[config.mk]
export PLATFORM = ihp-sg13g2
export DESIGN_NAME = vga_mode_seq
export DESIGN_NICKNAME = d
export VERILOG_FILES = /design/src/rtl/vga_seq_pkg.sv /design/src/rtl/vga_frame_edge.sv /design/src/rtl/vga_mode_seq.sv
export SDC_FILE = /design/constraint.sdc
export NUM_CORES = 1
export LEC_CHECK = 0
export BUFFER_PORTS_ARGS = -buffer_cell sg13g2_buf_4
export CAP_MARGIN = 5
export CORE_MARGIN = 20
export CORE_UTILIZATION = 52
export DETAILED_ROUTE_END_ITERATION = 12
export PLACE_DENSITY = 0.95
export RECOVER_POWER = 50
export SYNTH_ARGS = -nofsm -noshare
export SYNTH_HDL_FRONTEND = slang
export SYNTH_SLANG_ARGS = --single-unit
[constraint.sdc]
create_clock -name clk_i -period 2.1 [get_ports clk_i]
set_clock_uncertainty 0.2 [all_clocks]
set_input_delay 0.315 -clock clk_i [delete_from_list [all_inputs] [get_ports clk_i]]
set_output_delay 0.315 -clock clk_i [all_outputs]
set_load 0.01 [all_outputs]
[src/rtl/vga_seq_pkg.sv]
// vga_seq_pkg: shared state encoding and counter widths for the VGA mode sequencer
package vga_seq_pkg;
  typedef enum logic [1:0] {SHOW, PEND, BLANK} state_t;
  localparam int BLANK_CNT_W = 4;
  localparam int AUTO_CNT_W = 16;
endpackage

[src/rtl/vga_frame_edge.sv]
// vga_frame_edge: registers vsync and flags its falling edge as a frame start
module vga_frame_edge (
  input  logic clk_i,
  input  logic rst_n_i,
  input  logic vsync_i,
  output logic vsync_r,
  output logic frame_start
);
  // one-cycle vsync delay; cleared in reset so the first fall afterwards is seen fresh
  always_ff @(posedge clk_i or negedge rst_n_i)
    if (!rst_n_i) vsync_r <= 1'b0;
    else vsync_r <= vsync_i;
  assign frame_start = vsync_r & ~vsync_i;
endmodule

[src/rtl/vga_mode_seq.sv]
// vga_mode_seq: frame-synchronous VGA source selector with black-frame insertion; MODE_AUTO_CYCLE_EN adds auto-advance
module vga_mode_seq
  import vga_seq_pkg::*;
#(
  parameter int N_SRC        = 4,
  parameter int COLOR_W      = 12,
  parameter int BLANK_FRAMES = 1,
  parameter int AUTO_FRAMES  = 600,
  parameter int DEF_MODE     = 0,
  localparam int MODE_W      = $clog2(N_SRC)
) (
  input  logic                     clk_i,
  input  logic                     rst_n_i,
  input  logic [N_SRC*COLOR_W-1:0] src_rgb_i,
  input  logic                     hsync_i,
  input  logic                     vsync_i,
  input  logic                     de_i,
  input  logic [MODE_W-1:0]        mode_i,
  input  logic                     mode_load_i,
  input  logic                     next_i,
  input  logic                     auto_en_i,
  output logic [COLOR_W-1:0]       rgb_o,
  output logic                     hsync_o,
  output logic                     vsync_o,
  output logic                     de_o,
  output logic [MODE_W-1:0]        mode_o,
  output logic                     switching_o
);
  state_t state_q, state_d;
  logic [MODE_W-1:0] mode_q, mode_d, pend_q, pend_d, nxt, req_mode, eff;
  logic [BLANK_CNT_W-1:0] blank_q, blank_d;
  logic [COLOR_W-1:0] rgb_q;
  logic frame_start, vs_r, hs_q, de_q, req, acc, auto_fire, blank_last;

  vga_frame_edge u_edge (
    .clk_i      (clk_i),
    .rst_n_i    (rst_n_i),
    .vsync_i    (vsync_i),
    .vsync_r    (vs_r),
    .frame_start(frame_start)
  );

  // an explicit load outranks next/auto; an out-of-range load is dropped entirely
  assign nxt        = (mode_q == MODE_W'(N_SRC - 1)) ? '0 : mode_q + 1'b1;
  assign req        = mode_load_i ? (32'(mode_i) < N_SRC) : (next_i || auto_fire);
  assign req_mode   = mode_load_i ? mode_i : nxt;
  assign eff        = req ? req_mode : pend_q;
  assign acc        = req && (state_q != SHOW || req_mode != mode_q);
  assign blank_last = blank_q == BLANK_CNT_W'(BLANK_FRAMES - 1);

`ifdef MODE_AUTO_CYCLE_EN
  logic [AUTO_CNT_W-1:0] auto_q;
  assign auto_fire = auto_en_i && state_q == SHOW && auto_q == AUTO_CNT_W'(AUTO_FRAMES - 1);
  // counts shown frames; firing one frame early lets the switch land on the AUTO_FRAMES-th boundary
  always_ff @(posedge clk_i or negedge rst_n_i)
    if (!rst_n_i) auto_q <= '0;
    else if (!auto_en_i || acc || mode_d != mode_q) auto_q <= '0;
    else if (state_q == SHOW && frame_start && !auto_fire) auto_q <= auto_q + 1'b1;
`else
  logic unused_auto;
  assign unused_auto = auto_en_i | (AUTO_FRAMES == 0);
  assign auto_fire = 1'b0;
`endif

  // next-state logic; pend tracks mode after a switch so a stale value never re-triggers
  always_comb begin
    state_d = state_q;
    mode_d  = mode_q;
    pend_d  = pend_q;
    blank_d = blank_q;
    case (state_q)
      SHOW: if (acc) begin
        state_d = PEND;
        pend_d  = req_mode;
      end
      PEND: begin
        pend_d = eff;
        if (req && req_mode == mode_q) state_d = SHOW;
        else if (frame_start) begin
          mode_d  = eff;
          state_d = (BLANK_FRAMES == 0) ? SHOW : BLANK;
          blank_d = '0;
        end
      end
      BLANK: begin
        pend_d = eff;
        if (frame_start) begin
          blank_d = blank_last ? '0 : blank_q + 1'b1;
          if (blank_last) state_d = (eff != mode_q) ? PEND : SHOW;
        end
      end
      default: state_d = SHOW;
    endcase
  end

  // sequencer state
  always_ff @(posedge clk_i or negedge rst_n_i)
    if (!rst_n_i) begin
      state_q <= SHOW;
      mode_q  <= MODE_W'(DEF_MODE);
      pend_q  <= '0;
      blank_q <= '0;
    end else begin
      state_q <= state_d;
      mode_q  <= mode_d;
      pend_q  <= pend_d;
      blank_q <= blank_d;
    end

  // one-cycle pixel pipeline; colour forced black outside active video and during BLANK
  always_ff @(posedge clk_i or negedge rst_n_i)
    if (!rst_n_i) begin
      hs_q  <= 1'b0;
      de_q  <= 1'b0;
      rgb_q <= '0;
    end else begin
      hs_q  <= hsync_i;
      de_q  <= de_i;
      rgb_q <= (de_i && state_q != BLANK) ? src_rgb_i[int'(mode_q)*COLOR_W +: COLOR_W] : '0;
    end

  assign rgb_o       = rgb_q;
  assign hsync_o     = hs_q;
  assign vsync_o     = vs_r;
  assign de_o        = de_q;
  assign mode_o      = mode_q;
  assign switching_o = state_q != SHOW;
endmodule

# Yosys cells after proc, flatten, opt, wreduce, memory -nomap -nowiden
# Index checks and enable logic that the tools add are counted.
# totals
register_bits,25
wordCells,61
out_inout_bits,18
# op_classes
n_reduce_logical,14
shift,1
n_mul,1
eq_ne,13
addsub,2
muxes,19
bitwise_logic,3
# op_table
operator,n
48-bit by 7-bit indexed part select with 12-bit output,1
2-bit 2-to-1 mux,9
4-bit 2-to-1 mux,4
12-bit 2-to-1 mux,1
"2-bit inequality test, second input constant",6
4-bit one-hot mux with 2 select lines,1
4-bit AND reduction,2
2-bit one-hot mux with 3 select lines,1
2-bit nonzero test,3
"4-bit by 1-bit adder with 4-bit output, second input constant",1
"2-bit equality test, second input constant",2
4-bit logical NOT,1
"2-bit by 2-bit multiplier with 4-bit output, second input constant",1
2-bit inequality test,2
2-bit one-hot mux with 2 select lines,1
1-bit logical AND,3
"3-bit inequality test, second input constant",1
3-bit AND reduction,1
"2-bit by 1-bit adder with 2-bit output, second input constant",1
"2-bit by 1-bit equality test with 1-bit output, second input constant",1
2-bit equality test,1
2-bit logical NOT,1
1-bit 2-to-1 mux,2
1-bit NOT,2
other kinds (4),4

# Longest topological paths before layout
# Gate-level depths: netlist (run 1).
# depth
ltp_word,9
depth_mapped,5

# Hierarchy
# Synthesis (run 1) repeated with hierarchy kept, for this count alone.
# hier_totals
cells_unflattened,141
hier_area_um2,2772.3
# modules_own_cells
module,cells_per_inst,seq_area_each_um2,instances,area_each_um2
vga_mode_seq,139,1175.7,1,2710.6
vga_frame_edge,2,49.0,1,61.7

# Least setup slack after synthesis (run 1)
# Ideal clock, no wire load.
# synth_timing
kind,input-to-reg
from,in vsync_i
to,"reg mode_q[1], in the netlist mode_o[1]"
t_required_ns,1.777
path_buffers,1
cell_stages,5
arrival_time_ns,0.934
setup_time_ns,0.123
setup_slack_ns,0.843
path_cell_list,nand2b_2 -> or2_1 -> buf_1 -> nor3_2 -> mux2_1
# synth_between
elab_chain_cells,3
# synth_rtl
item,line_no,source
"start, declared",vga_mode_seq.sv:16,"input logic vsync_i,"
1-bit NOT,vga_frame_edge.sv:13,assign frame_start = vsync_r & ~vsync_i;
1-bit bitwise AND,vga_frame_edge.sv:13,
3-bit AND reduction (no line),--,
"end signal, assigned",vga_mode_seq.sv:100,mode_q <= MODE_W'(DEF_MODE);
"end signal, assigned",vga_mode_seq.sv:105,mode_q <= mode_d;
"end, declared",vga_mode_seq.sv:30,"logic [MODE_W-1:0] mode_q, mode_d, pend_q, pend_d, nxt, req_mode, eff;"
# Every way passes these cells.
# A chain may end at the register's enable or synchronous reset.

# Final worst setup path (run 1)
# Same ends and word-level chain as after synthesis.

==> report_table.html, run 1 <==
<table>
<tr><th>Metric</th><th>Value</th></tr>
<tr><th colspan="2">Outcome</th></tr>
<tr><td>Status</td><td>finished, final reports clean</td></tr>
<tr><th colspan="2">Cells and area</th></tr>
<tr><td>Ratio of cells with drive above 1 in the final layout</td><td>31.74%</td></tr>
<tr><td>Net total in the final layout</td><td>287</td></tr>
<tr><td>Syn-to-layout area delta</td><td>41.47%</td></tr>
<tr><td>Antenna cells</td><td>0</td></tr>
<tr><td>Utilization after layout</td><td>79.07%</td></tr>
<tr><td>Finished Layout Cells</td><td>230</td></tr>
<tr><th colspan="2">Detailed routing</th></tr>
<tr><td>Routed WL</td><td>7816 µm</td></tr>
<tr><td>Routed WL per cell</td><td>33.98 µm</td></tr>
<tr><td>Number of nets with antenna violations after routing</td><td>0</td></tr>
<tr><td>Number of detailed-route iterations in the first pass</td><td>4</td></tr>
<tr><td>1st-iter DRT viols</td><td>74</td></tr>
<tr><td>Drc violations</td><td>0</td></tr>
<tr><td>Drt via density</td><td>6.674</td></tr>
<tr><td>Total vias in the final route</td><td>1535</td></tr>
<tr><th colspan="2">Clock tree</th></tr>
<tr><td>Number of buffers added by the clock tree synthesis step</td><td>5</td></tr>
<tr><td>Number of gates given a new drive strength after cts</td><td>0</td></tr>
<tr><td>Root buffer cell</td><td>sg13g2_buf_4</td></tr>
<tr><td>Maximum clock path buffer count</td><td>2</td></tr>
<tr><td>Post-CTS setup repair buffer count</td><td>0</td></tr>
<tr><td>Clock latency on the worst-skew pair</td><td>200 ps</td></tr>
<tr><td>Deepest level of the CTS H-tree</td><td>2</td></tr>
<tr><td>CTS hold repair buffers</td><td>3</td></tr>
<tr><td>Reg clk slew, reported paths</td><td>50 ps</td></tr>
<tr><td>TritonCTS clock tree</td><td>done</td></tr>
<tr><td>Clock sinks</td><td>25</td></tr>
<tr><th colspan="2">Die</th></tr>
<tr><td>Tapcell count</td><td>0</td></tr>
<tr><td>Die area</td><td>12720 µm²</td></tr>
<tr><td>Die span in y</td><td>112.8 µm</td></tr>
<tr><td>I/O pins</td><td>76</td></tr>
<tr><td>Effective utilization at floorplan</td><td>55.89%</td></tr>
<tr><td>Die Width</td><td>112.8 µm</td></tr>
<tr><td>Core footprint</td><td>4932 µm²</td></tr>
<tr><td>Site row count</td><td>18</td></tr>
<tr><th colspan="2">Synthesis</th></tr>
<tr><td>Xor/xnor cell area share of the yosys netlist</td><td>3.160%</td></tr>
<tr><td>Cell variety after synth</td><td>29</td></tr>
<tr><td>Gate count of the mapped netlist</td><td>141</td></tr>
<tr><td>Top area cells in the synthesized netlist</td><td>sg13g2_dfrbpq_1, sg13g2_mux4_1, sg13g2_nor2b_1</td></tr>
<tr><td>Number of synthesized register bits</td><td>25</td></tr>
<tr><td>Synthesized-area fraction occupied by and/or/nand/nor cells</td><td>22.71%</td></tr>
<tr><td>Biggest area consumer among synthesized cells</td><td>sg13g2_dfrbpq_1</td></tr>
<tr><td>Number of warning messages in the yosys log</td><td>1</td></tr>
<tr><td>Syn Area/Cell</td><td>19.55 µm²</td></tr>
<tr><td>Area fraction of the dominant cell type after synthesis</td><td>44.44%</td></tr>
<tr><td>Combined area of all synthesized cells</td><td>2756 µm²</td></tr>
<tr><td>Post-synth top flop</td><td>sg13g2_dfrbpq_1</td></tr>
<tr><td>Mux contribution to synthesized area</td><td>17.25%</td></tr>
<tr><td>Synthesized-area fraction occupied by ao, oa, aoi and oai cells</td><td>6.845%</td></tr>
<tr><td>Dominant combinational cell family by area after synthesis</td><td>simple AND/OR/NAND/NOR gates</td></tr>
<tr><td>Net count after synthesis</td><td>199</td></tr>
<tr><td>Part of the Yosys area used for sequential elements</td><td>44.44%</td></tr>
<tr><th colspan="2">Global route</th></tr>
<tr><td>Largest net degree at the start of global routing</td><td>9</td></tr>
<tr><td>Remaining global-route overflow</td><td>0</td></tr>
<tr><td>Antenna violations before repair</td><td>0</td></tr>
<tr><td>Global-route wire length before repair</td><td>11550 µm</td></tr>
<tr><td>Tot GR Track Use</td><td>8.836%</td></tr>
<tr><td>Metal4 Use GR</td><td>0.1157%</td></tr>
<tr><td>Most used routing layer</td><td>Metal2</td></tr>
<tr><td>GRT Metal2 Usage</td><td>27.41%</td></tr>
<tr><td>Number of global-route vias before repair</td><td>1470</td></tr>
<tr><td>Metal3 Resource Use GR</td><td>10.20%</td></tr>
<tr><th colspan="2">Worst setup path</th></tr>
<tr><td>Highest net fanout along the worst path</td><td>8</td></tr>
<tr><td>Worst R2R End</td><td>rgb_o[9]</td></tr>
<tr><td>CP Capture Type</td><td>flip-flop</td></tr>
<tr><td>CP Class</td><td>in -&gt; reg</td></tr>
<tr><td>Data arrival time of the critical path</td><td>1590 ps</td></tr>
<tr><td>Critical path startpoint</td><td>vsync_i</td></tr>
<tr><td>Register-to-register setup slack</td><td>690 ps</td></tr>
<tr><td>Cell count of the worst reg-to-reg path</td><td>4</td></tr>
<tr><td>Worst setup path end</td><td>mode_o[1]</td></tr>
<tr><td>R2r startpoint</td><td>mode_o[1]</td></tr>
<tr><td>Required time of the worst setup path</td><td>1990 ps</td></tr>
<tr><td>Kind of launch point of the worst setup path</td><td>input port</td></tr>
<tr><th colspan="2">Placed design</th></tr>
<tr><td>GPL Wtd Cong</td><td>0.5366</td></tr>
<tr><td>DP Cell Count</td><td>219</td></tr>
<tr><td>Port Buffer Count</td><td>74</td></tr>
<tr><td>Detailed placer's ending HPWL</td><td>6206 µm</td></tr>
<tr><td>Post-Place Worst Slack</td><td>606.6 ps</td></tr>
<tr><th colspan="2">Power and ir drop</th></tr>
<tr><td>Leakage</td><td>0.09968 µW</td></tr>
<tr><td>Maximum vdd drop</td><td>0.004259 V</td></tr>
<tr><td>Power density cells</td><td>509.3 nW/µm²</td></tr>
<tr><th colspan="2">Timing</th></tr>
<tr><td>Max-fanout violation count</td><td>0</td></tr>
<tr><td>Final hold slack</td><td>146.9 ps</td></tr>
<tr><td>Worst Tran Pin Value</td><td>309.0 ps</td></tr>
<tr><td>Hold Violations, Final</td><td>0</td></tr>
<tr><td>Setup repair after global routing missed its margin</td><td>false</td></tr>
<tr><td>Setup ws final</td><td>400.9 ps</td></tr>
<tr><td>Final critical path time including I/O delays and setup</td><td>1699 ps</td></tr>
<tr><td>Sum of negative setup slack</td><td>0 ps</td></tr>
<tr><td>Peak clock frequency supported by timing</td><td>0.5886 GHz</td></tr>
<tr><td>Final period utilization</td><td>80.91%</td></tr>
<tr><td>Pins Over Slew Limit</td><td>0</td></tr>
<tr><td>Endpoints failing setup</td><td>0</td></tr>
<tr><td>Slew Limit Headroom</td><td>87.67%</td></tr>
<tr><th colspan="2">Worst hold path</th></tr>
<tr><td>Worst hold path type</td><td>in -&gt; reg</td></tr>
<tr><th colspan="2">Run</th></tr>
<tr><td>Max-capacitance violation count</td><td>0</td></tr>
</table>
sequential cells by signal, indices dropped and copies added (netlist names):
register        flops
rgb_o              12
blank_q             4
mode_o              2
pend_q              2
state_q             2
de_o                1
hsync_o             1
u_edge.vsync_r      1
report_power, final:
part,internal (µW),switching [µW]
Clock,92.4,107
Sequential,842,85.1
Combinational,511,348
synthesized netlist by cell type, types with 3 or more instances:
cell             count
sg13g2_dfrbpq_1     25
sg13g2_nor2b_1      16
sg13g2_mux4_1       12
sg13g2_o21ai_1      10
sg13g2_nand2_1       7
sg13g2_nand3_1       7
sg13g2_or2_1         6
sg13g2_a21oi_1       5
sg13g2_inv_1         5
sg13g2_nand4_1       5
sg13g2_buf_2         4
sg13g2_nor2_1        4
sg13g2_nor4_1        4
sg13g2_and2_1        3
sg13g2_buf_1         3
sg13g2_nand2b_1      3
sg13g2_or4_1         3
sg13g2_xnor2_1       3
sg13g2_xor2_1        3
through the flow:
stage | cell area (µm²) | power, µW
global placement | 3798 | 1754
floorplan | 2756 | 1536
finish | 3899 | 1986
global route | 3899 | 2075
detailed placement | 3798 | 1787
CTS | 3935 | 2004
layout make-up:
type	instances	area [µm²]
clock buffers	5	72.58
inverters	5	27.22
repair buffers	90	1181
flip-flops and latches	25	1225
clock inverters	3	16.33
multi-input cells	102	1377
fillers	187	1032
worst max-delay path: stages:
cell and delay [ps]:
sg13g2_dlygate4sd3_1 360, sg13g2_dlygate4sd2_1 210, sg13g2_nand2b_2 170, sg13g2_or2_1 210, sg13g2_nor3_2 130, sg13g2_mux2_1 180
cell families (layout without fill, tap and decap cells):
group | Yosys count | in the layout
mux | 13 | 13
compound gates | 19 | 19
xor+xnor | 6 | 6
buf+inv | 14 | 103
simple gates | 64 | 64
flops | 25 | 25
cell usage in the layout, fill, tap and decap left out, types with 2 or more instances in the layout:
| cell type | count |
|---|---|
| sg13g2_dlygate4sd3_1 | 3 |
| sg13g2_buf_1 | 18 |
| sg13g2_nor3_1 | 2 |
| sg13g2_dfrbpq_1 | 25 |
| sg13g2_nor2_1 | 4 |
| sg13g2_nand4_1 | 5 |
| sg13g2_a21oi_1 | 5 |
| sg13g2_xor2_1 | 3 |
| sg13g2_inv_1 | 8 |
| sg13g2_and2_1 | 3 |
| sg13g2_nand3_1 | 7 |
| sg13g2_nor2b_1 | 16 |
| sg13g2_mux4_1 | 12 |
| sg13g2_o21ai_1 | 10 |
| sg13g2_or2_1 | 6 |
| sg13g2_dlygate4sd2_1 | 5 |
| sg13g2_nand2b_1 | 3 |
| sg13g2_or4_1 | 3 |
| sg13g2_xnor2_1 | 3 |
| sg13g2_nor4_1 | 4 |
| sg13g2_buf_4 | 69 |
| sg13g2_nor3_2 | 2 |
| sg13g2_a221oi_1 | 2 |
| sg13g2_nand2_1 | 7 |
metal layers:
layer	wire length (µm)	vias up
Metal5	46	-
Metal4	496	6
Metal3	2716	73
Metal2	4558	733
Metal1	-	723
worst min path at each step:
stage | startpoint | end | cells after the start
final | mode_i[0] | pend_q[0] | 3
after global routing | mode_i[1] | pend_q[1] | 3
after CTS | rst_n_i | u_edge.vsync_r | 1
after detailed placement | blank_q[1] | blank_q[1] | 2
after global placement | blank_q[2] | blank_q[2] | 2
after floorplan | blank_q[1] | blank_q[1] | 2
No activity file was read; power rests on OpenSTA's default activity.
==> run 2: changes to the inputs <==
- CORE_UTILIZATION: 52 -> 44
- PLACE_DENSITY: 0.95 -> 0.89
- clock period: 2.1 -> 1.4 ns (I/O delays scaled with it)
==> report_table.html, run 2 (synthesis gave the netlist of run 1 again) <==
<table>
<tr><th>Metric</th><th>Value</th></tr>
<tr><th colspan="2">Detailed routing</th></tr>
<tr><td>1st-iter DRT viols</td><td>50</td></tr>
<tr><td>Routed WL</td><td>6725 µm</td></tr>
<tr><td>Length of routed Metal4 wiring</td><td>112 µm</td></tr>
<tr><td>Total vias in the final route</td><td>1357</td></tr>
<tr><td>Drc violations</td><td>0</td></tr>
<tr><td>Number of nets with antenna violations after routing</td><td>0</td></tr>
<tr><td>DRT Metal2 WL</td><td>3902 µm</td></tr>
<tr><td>Amount of wire on Metal3 after detailed routing</td><td>2710 µm</td></tr>
<tr><td>Number of detailed-route iterations in the first pass</td><td>4</td></tr>
<tr><td>Routed WL per cell</td><td>29.11 µm</td></tr>
<tr><td>Drt via density</td><td>5.874</td></tr>
<tr><th colspan="2">Cells and area</th></tr>
<tr><td>Utilization after layout</td><td>66.34%</td></tr>
<tr><td>Number of flip-flops in the largest register</td><td>12</td></tr>
<tr><td>Antenna cells</td><td>0</td></tr>
<tr><td>Net total in the final layout</td><td>288</td></tr>
<tr><td>Finished Layout Cells</td><td>231</td></tr>
<tr><td>Syn-to-layout area delta</td><td>43.25%</td></tr>
<tr><td>Ratio of cells with drive above 1 in the final layout</td><td>33.77%</td></tr>
<tr><td>Most frequent cells in the layout</td><td>sg13g2_buf_4, sg13g2_dfrbpq_1, sg13g2_nor2b_1</td></tr>
<tr><td>Most common library cell in the layout ignoring fill and taps</td><td>sg13g2_buf_4</td></tr>
<tr><th colspan="2">Die</th></tr>
<tr><td>Die area</td><td>14200 µm²</td></tr>
<tr><td>Tapcell count</td><td>0</td></tr>
<tr><td>Site row count</td><td>20</td></tr>
<tr><td>Effective utilization at floorplan</td><td>46.31%</td></tr>
<tr><td>Die span in y</td><td>119.1 µm</td></tr>
<tr><td>I/O pins</td><td>76</td></tr>
<tr><td>Die Width</td><td>119.1 µm</td></tr>
<tr><td>Core footprint</td><td>5951 µm²</td></tr>
<tr><th colspan="2">Timing</th></tr>
<tr><td>Setup ws final</td><td>27.58 ps</td></tr>
<tr><td>Hold Violations, Final</td><td>0</td></tr>
<tr><td>Endpoints failing setup</td><td>0</td></tr>
<tr><td>Worst Tran Pin Value</td><td>243.2 ps</td></tr>
<tr><td>Max-fanout violation count</td><td>0</td></tr>
<tr><td>Final hold slack</td><td>46.98 ps</td></tr>
<tr><td>Final critical path time including I/O delays and setup</td><td>1372 ps</td></tr>
<tr><td>Slew Limit Headroom</td><td>90.30%</td></tr>
<tr><td>Pins Over Slew Limit</td><td>0</td></tr>
<tr><td>Final period utilization</td><td>98.03%</td></tr>
<tr><td>Peak clock frequency supported by timing</td><td>0.7286 GHz</td></tr>
<tr><th colspan="2">Worst hold path</th></tr>
<tr><td>Worst hold path type</td><td>in -&gt; reg</td></tr>
<tr><th colspan="2">Global route</th></tr>
<tr><td>Global-route wire length before repair</td><td>9777 µm</td></tr>
<tr><td>Number of global-route vias before repair</td><td>1399</td></tr>
<tr><td>Antenna violations before repair</td><td>0</td></tr>
<tr><td>Largest net degree at the start of global routing</td><td>9</td></tr>
<tr><td>Remaining global-route overflow</td><td>0</td></tr>
<tr><td>Tot GR Track Use</td><td>6.410%</td></tr>
<tr><th colspan="2">Placed design</th></tr>
<tr><td>DP Cell Count</td><td>220</td></tr>
<tr><td>Port Buffer Count</td><td>74</td></tr>
<tr><td>Detailed placer's ending HPWL</td><td>5696 µm</td></tr>
<tr><td>Post-Place Worst Slack</td><td>139.6 ps</td></tr>
<tr><td>GPL Wtd Cong</td><td>0.5635</td></tr>
<tr><th colspan="2">Worst setup path</th></tr>
<tr><td>CP Class</td><td>in -&gt; reg</td></tr>
<tr><td>Kind of launch point of the worst setup path</td><td>input port</td></tr>
<tr><td>Data arrival time of the critical path</td><td>1250 ps</td></tr>
<tr><td>Highest net fanout along the worst path</td><td>7</td></tr>
<tr><td>Required time of the worst setup path</td><td>1280 ps</td></tr>
<tr><td>CP Capture Type</td><td>flip-flop</td></tr>
<tr><th colspan="2">Power and ir drop</th></tr>
<tr><td>Leakage</td><td>0.1592 µW</td></tr>
<tr><td>Maximum vdd drop</td><td>0.009071 V</td></tr>
<tr><td>Power density cells</td><td>750.7 nW/µm²</td></tr>
<tr><td>Overall Power</td><td>2964 µW</td></tr>
<tr><th colspan="2">Clock tree</th></tr>
<tr><td>Maximum clock path buffer count</td><td>2</td></tr>
<tr><td>Clock sinks</td><td>25</td></tr>
<tr><td>Reg clk slew, reported paths</td><td>50 ps</td></tr>
<tr><td>Post-CTS setup repair buffer count</td><td>0</td></tr>
<tr><td>Deepest level of the CTS H-tree</td><td>2</td></tr>
<tr><td>Clock latency on the worst-skew pair</td><td>190 ps</td></tr>
<tr><td>Number of buffers added by the clock tree synthesis step</td><td>5</td></tr>
<tr><td>TritonCTS clock tree</td><td>done</td></tr>
<tr><td>Root buffer cell</td><td>sg13g2_buf_4</td></tr>
<tr><th colspan="2">Outcome</th></tr>
<tr><td>Status</td><td>finished, final reports clean</td></tr>
<tr><th colspan="2">Run</th></tr>
<tr><td>Max-capacitance violation count</td><td>0</td></tr>
</table>
run 2: area by class of cell:
| cell class | instances | area (µm²) |
|---|---|---|
| fillers | 284 | 2003 |
| multi-input cells | 102 | 1379 |
| repair buffers | 91 | 1228 |
| flip-flops and latches | 25 | 1225 |
| clock buffers | 5 | 72.58 |
| inverters | 5 | 27.22 |
| clock inverters | 3 | 16.33 |
run 2: report_power, final:
group | total, µW | switching [µW] | internal (µW)
clock | 293 | 154 | 138
combinational | 1290 | 499 | 794
sequential | 1380 | 115 | 1260
run 2: worst paths after layout:
kind	cells after the start	endpoint	slack, ps	from
max in group asynchronous	2	blank_q[1]	580	rst_n_i
min in group asynchronous	1	rgb_o[2]	110	rst_n_i
worst max-delay path	6	mode_o[1]	30	vsync_i
worst min register to register	2	blank_q[2]	140	blank_q[2]
worst min-delay path	3	pend_q[0]	50	mode_i[0]
worst max register to register	5	blank_q[3]	140	mode_o[1]
run 2: critical path, stage by stage:
cell	delay (ps)
sg13g2_dlygate4sd3_1	360
sg13g2_buf_4	80
sg13g2_nand2b_2	100
sg13g2_or2_2	180
sg13g2_nor3_2	130
sg13g2_mux2_1	190
run 2: metal layers:
layer	global-route usage (%)	share of wire, %
Metal2	17.32	58
Metal3	9.373	40
Metal4	0	1.7
Metal5	0	0
run 2: per-stage QoR:
stage | area, µm² | TNS [ps]
2_1_floorplan | 2756 | 0
3_3_place_gp | 3823 | 0
3_5_place_dp | 3823 | 0
4_1_cts | 3961 | 0
5_1_grt | 3948 | -3.076
6_report | 3948 | 0
run 2: repair_timing:
item,CTS,global route
hold buffers,3,0
endpoints found under the hold margin,3,0
gates resized for setup,0,1
setup endpoints to repair,0,1
==> run 3: changes to the inputs <==
- PLACE_DENSITY: 0.89 -> 0.77
==> report_table.html, run 3 (synthesis gave the netlist of run 1 again) <==
<table>
<tr><th>Metric</th><th>Value</th></tr>
<tr><th colspan="2">Power and ir drop</th></tr>
<tr><td>Maximum vdd drop</td><td>0.006350 V</td></tr>
<tr><td>Part of the power in the clock network</td><td>9.6%</td></tr>
<tr><td>Overall Power</td><td>2962 µW</td></tr>
<tr><td>Cell-internal power</td><td>2191 µW</td></tr>
<tr><td>Reg power frac</td><td>46.2%</td></tr>
<tr><td>Leakage</td><td>0.1568 µW</td></tr>
<tr><td>Part of the power in combinational logic</td><td>44.1%</td></tr>
<tr><td>Net Sw Frac</td><td>26.03%</td></tr>
<tr><td>Net switching power of the design</td><td>770.8 µW</td></tr>
<tr><td>Power density cells</td><td>750.1 nW/µm²</td></tr>
<tr><th colspan="2">Timing</th></tr>
<tr><td>Pins Over Slew Limit</td><td>0</td></tr>
<tr><td>Final period utilization</td><td>95.07%</td></tr>
<tr><td>Peak clock frequency supported by timing</td><td>0.7513 GHz</td></tr>
<tr><td>Slew Limit Headroom</td><td>88.37%</td></tr>
<tr><td>Setup repair after global routing missed its margin</td><td>false</td></tr>
<tr><td>Max-fanout violation count</td><td>0</td></tr>
<tr><td>Endpoints failing setup</td><td>0</td></tr>
<tr><td>Worst Tran Pin Value</td><td>291.6 ps</td></tr>
<tr><td>Final critical path time including I/O delays and setup</td><td>1331 ps</td></tr>
<tr><td>Hold Violations, Final</td><td>0</td></tr>
<tr><td>Sum of negative setup slack</td><td>0 ps</td></tr>
<tr><th colspan="2">Detailed routing</th></tr>
<tr><td>Routed WL</td><td>6775 µm</td></tr>
<tr><td>Drc violations</td><td>0</td></tr>
<tr><td>Number of nets with antenna violations after routing</td><td>0</td></tr>
<tr><td>Routed WL per cell</td><td>28.71 µm</td></tr>
<tr><td>Total vias in the final route</td><td>1403</td></tr>
<tr><td>Number of detailed-route iterations in the first pass</td><td>4</td></tr>
<tr><td>1st-iter DRT viols</td><td>121</td></tr>
<tr><td>Drt via density</td><td>5.945</td></tr>
<tr><th colspan="2">Worst hold path</th></tr>
<tr><td>Worst hold path type</td><td>in -&gt; reg</td></tr>
<tr><th colspan="2">Worst setup path</th></tr>
<tr><td>Kind of launch point of the worst setup path</td><td>input port</td></tr>
<tr><td>Data arrival time of the critical path</td><td>1200 ps</td></tr>
<tr><td>Crit path largest cell delay</td><td>370 ps</td></tr>
<tr><td>CP Capture Type</td><td>flip-flop</td></tr>
<tr><td>Required time of the worst setup path</td><td>1270 ps</td></tr>
<tr><td>Slowest-stage cell, CP</td><td>sg13g2_dlygate4sd3_1</td></tr>
<tr><td>Crit-path cells</td><td>dlygate4sd3_1 &gt; nand2b_2 &gt; or2_2 &gt; nor3_2 &gt; mux2_1</td></tr>
<tr><td>CP Class</td><td>in -&gt; reg</td></tr>
<tr><td>Highest net fanout along the worst path</td><td>6</td></tr>
<tr><th colspan="2">Die</th></tr>
<tr><td>Site row count</td><td>20</td></tr>
<tr><td>Die area</td><td>14200 µm²</td></tr>
<tr><td>Die Width</td><td>119.1 µm</td></tr>
<tr><td>Tapcell count</td><td>0</td></tr>
<tr><td>I/O pins</td><td>76</td></tr>
<tr><td>Core footprint</td><td>5951 µm²</td></tr>
<tr><td>Die span in y</td><td>119.1 µm</td></tr>
<tr><td>Effective utilization at floorplan</td><td>46.31%</td></tr>
<tr><th colspan="2">Clock tree</th></tr>
<tr><td>Reg clk slew, reported paths</td><td>40 ps</td></tr>
<tr><td>Root buffer cell</td><td>sg13g2_buf_4</td></tr>
<tr><td>Deepest level of the CTS H-tree</td><td>2</td></tr>
<tr><td>Clock latency on the worst-skew pair</td><td>190 ps</td></tr>
<tr><td>TritonCTS clock tree</td><td>done</td></tr>
<tr><td>Maximum clock path buffer count</td><td>2</td></tr>
<tr><td>Clock sinks</td><td>25</td></tr>
<tr><td>Number of buffers added by the clock tree synthesis step</td><td>5</td></tr>
<tr><th colspan="2">Global route</th></tr>
<tr><td>Largest net degree at the start of global routing</td><td>9</td></tr>
<tr><td>Number of global-route vias before repair</td><td>1487</td></tr>
<tr><td>Remaining global-route overflow</td><td>0</td></tr>
<tr><td>Tot GR Track Use</td><td>6.688%</td></tr>
<tr><td>Antenna violations before repair</td><td>0</td></tr>
<tr><td>Global-route wire length before repair</td><td>10330 µm</td></tr>
<tr><th colspan="2">Placed design</th></tr>
<tr><td>Detailed placer's ending HPWL</td><td>5865 µm</td></tr>
<tr><td>GPL Wtd Cong</td><td>0.5564</td></tr>
<tr><td>Port Buffer Count</td><td>74</td></tr>
<tr><th colspan="2">Cells and area</th></tr>
<tr><td>Number of flip-flops in the largest register</td><td>12</td></tr>
<tr><td>Fillers</td><td>288</td></tr>
<tr><td>Most common library cell in the layout ignoring fill and taps</td><td>sg13g2_buf_4</td></tr>
<tr><td>Net total in the final layout</td><td>293</td></tr>
<tr><td>Most frequent cells in the layout</td><td>sg13g2_buf_4, sg13g2_dfrbpq_1, sg13g2_buf_1</td></tr>
<tr><td>Ratio of cells with drive above 1 in the final layout</td><td>32.63%</td></tr>
<tr><td>Antenna cells</td><td>0</td></tr>
<tr><td>Syn-to-layout area delta</td><td>43.25%</td></tr>
<tr><th colspan="2">Outcome</th></tr>
<tr><td>Status</td><td>finished, final reports clean</td></tr>
<tr><th colspan="2">Run</th></tr>
<tr><td>Max-capacitance violation count</td><td>0</td></tr>
</table>
run 3: repair_timing:
| item | 4_1_cts | 5_1_grt |
|---|---|---|
| setup buffers | 0 | 4 |
| endpoints found under the hold margin | 3 | 0 |
| hold buffers | 3 | 0 |
| resized for setup | 0 | 2 |
| endpoints found under the setup margin | 0 | 3 |
run 3: critical path, delay by kind of cell:
family                 cells  cell delay (ps)
and+or+nand+nor            3              440
buffers and inverters      1              370
muxes                      1              180
run 3: power by group through the flow:
stage	sequential [µW]	combinational [µW]	clock, µW
after floorplan	1380	926	0
after global placement	1370	1290	0
after detailed placement	1380	1320	0
after CTS	1370	1330	294
after global routing	1380	1410	314
final	1370	1310	286
run 3: metal layers:
metal / routed length [µm] / up-vias / global-route usage (%)
Metal1: - / 743 / -
Metal3: 2440 / 29 / 8.763
Metal2: 4238 / 631 / 19.43
Metal4: 97 / 0 / 0
Metal5: 0 / - / 0
run 3: area by class of cell:
class / instances / area (µm²) / share of cell area [%]
clock inverter: 3 / 16.33 / 0.4136
sequential: 25 / 1225 / 31.02
clock buffer: 5 / 72.58 / 1.838
timing repair buffer: 96 / 1228 / 31.11
inverter: 5 / 27.22 / 0.6893
multi-input combinational: 102 / 1379 / 34.93
run 3: metrics by stage:
step | cells | util [%] | setup slack (ps) | hold slack [ps] | area (µm²)
global route | 236 | 66.34 | 14.45 | 104.3 | 3948
global placement | 222 | 64.33 | 146.2 | 102.4 | 3828
floorplan | 141 | - | 192.6 | 42.23 | 2756
finish | 236 | 66.34 | 68.99 | 79.97 | 3948
CTS | 233 | 66.65 | 15.22 | 22.43 | 3966
detailed placement | 222 | 64.33 | 99.61 | 102.2 | 3828
run 3: worst paths after layout:
path | start | depth (start not counted) | to | slack (ps)
min in group asynchronous | rst_n_i | 1 | blank_q[2] | 130
max reg2reg | state_q[0] | 5 | pend_q[1] | 120
min | mode_i[1] | 3 | pend_q[1] | 80
min reg2reg | blank_q[1] | 2 | blank_q[1] | 150
max in group asynchronous | rst_n_i | 2 | pend_q[1] | 590
max | vsync_i | 5 | mode_o[1] | 70
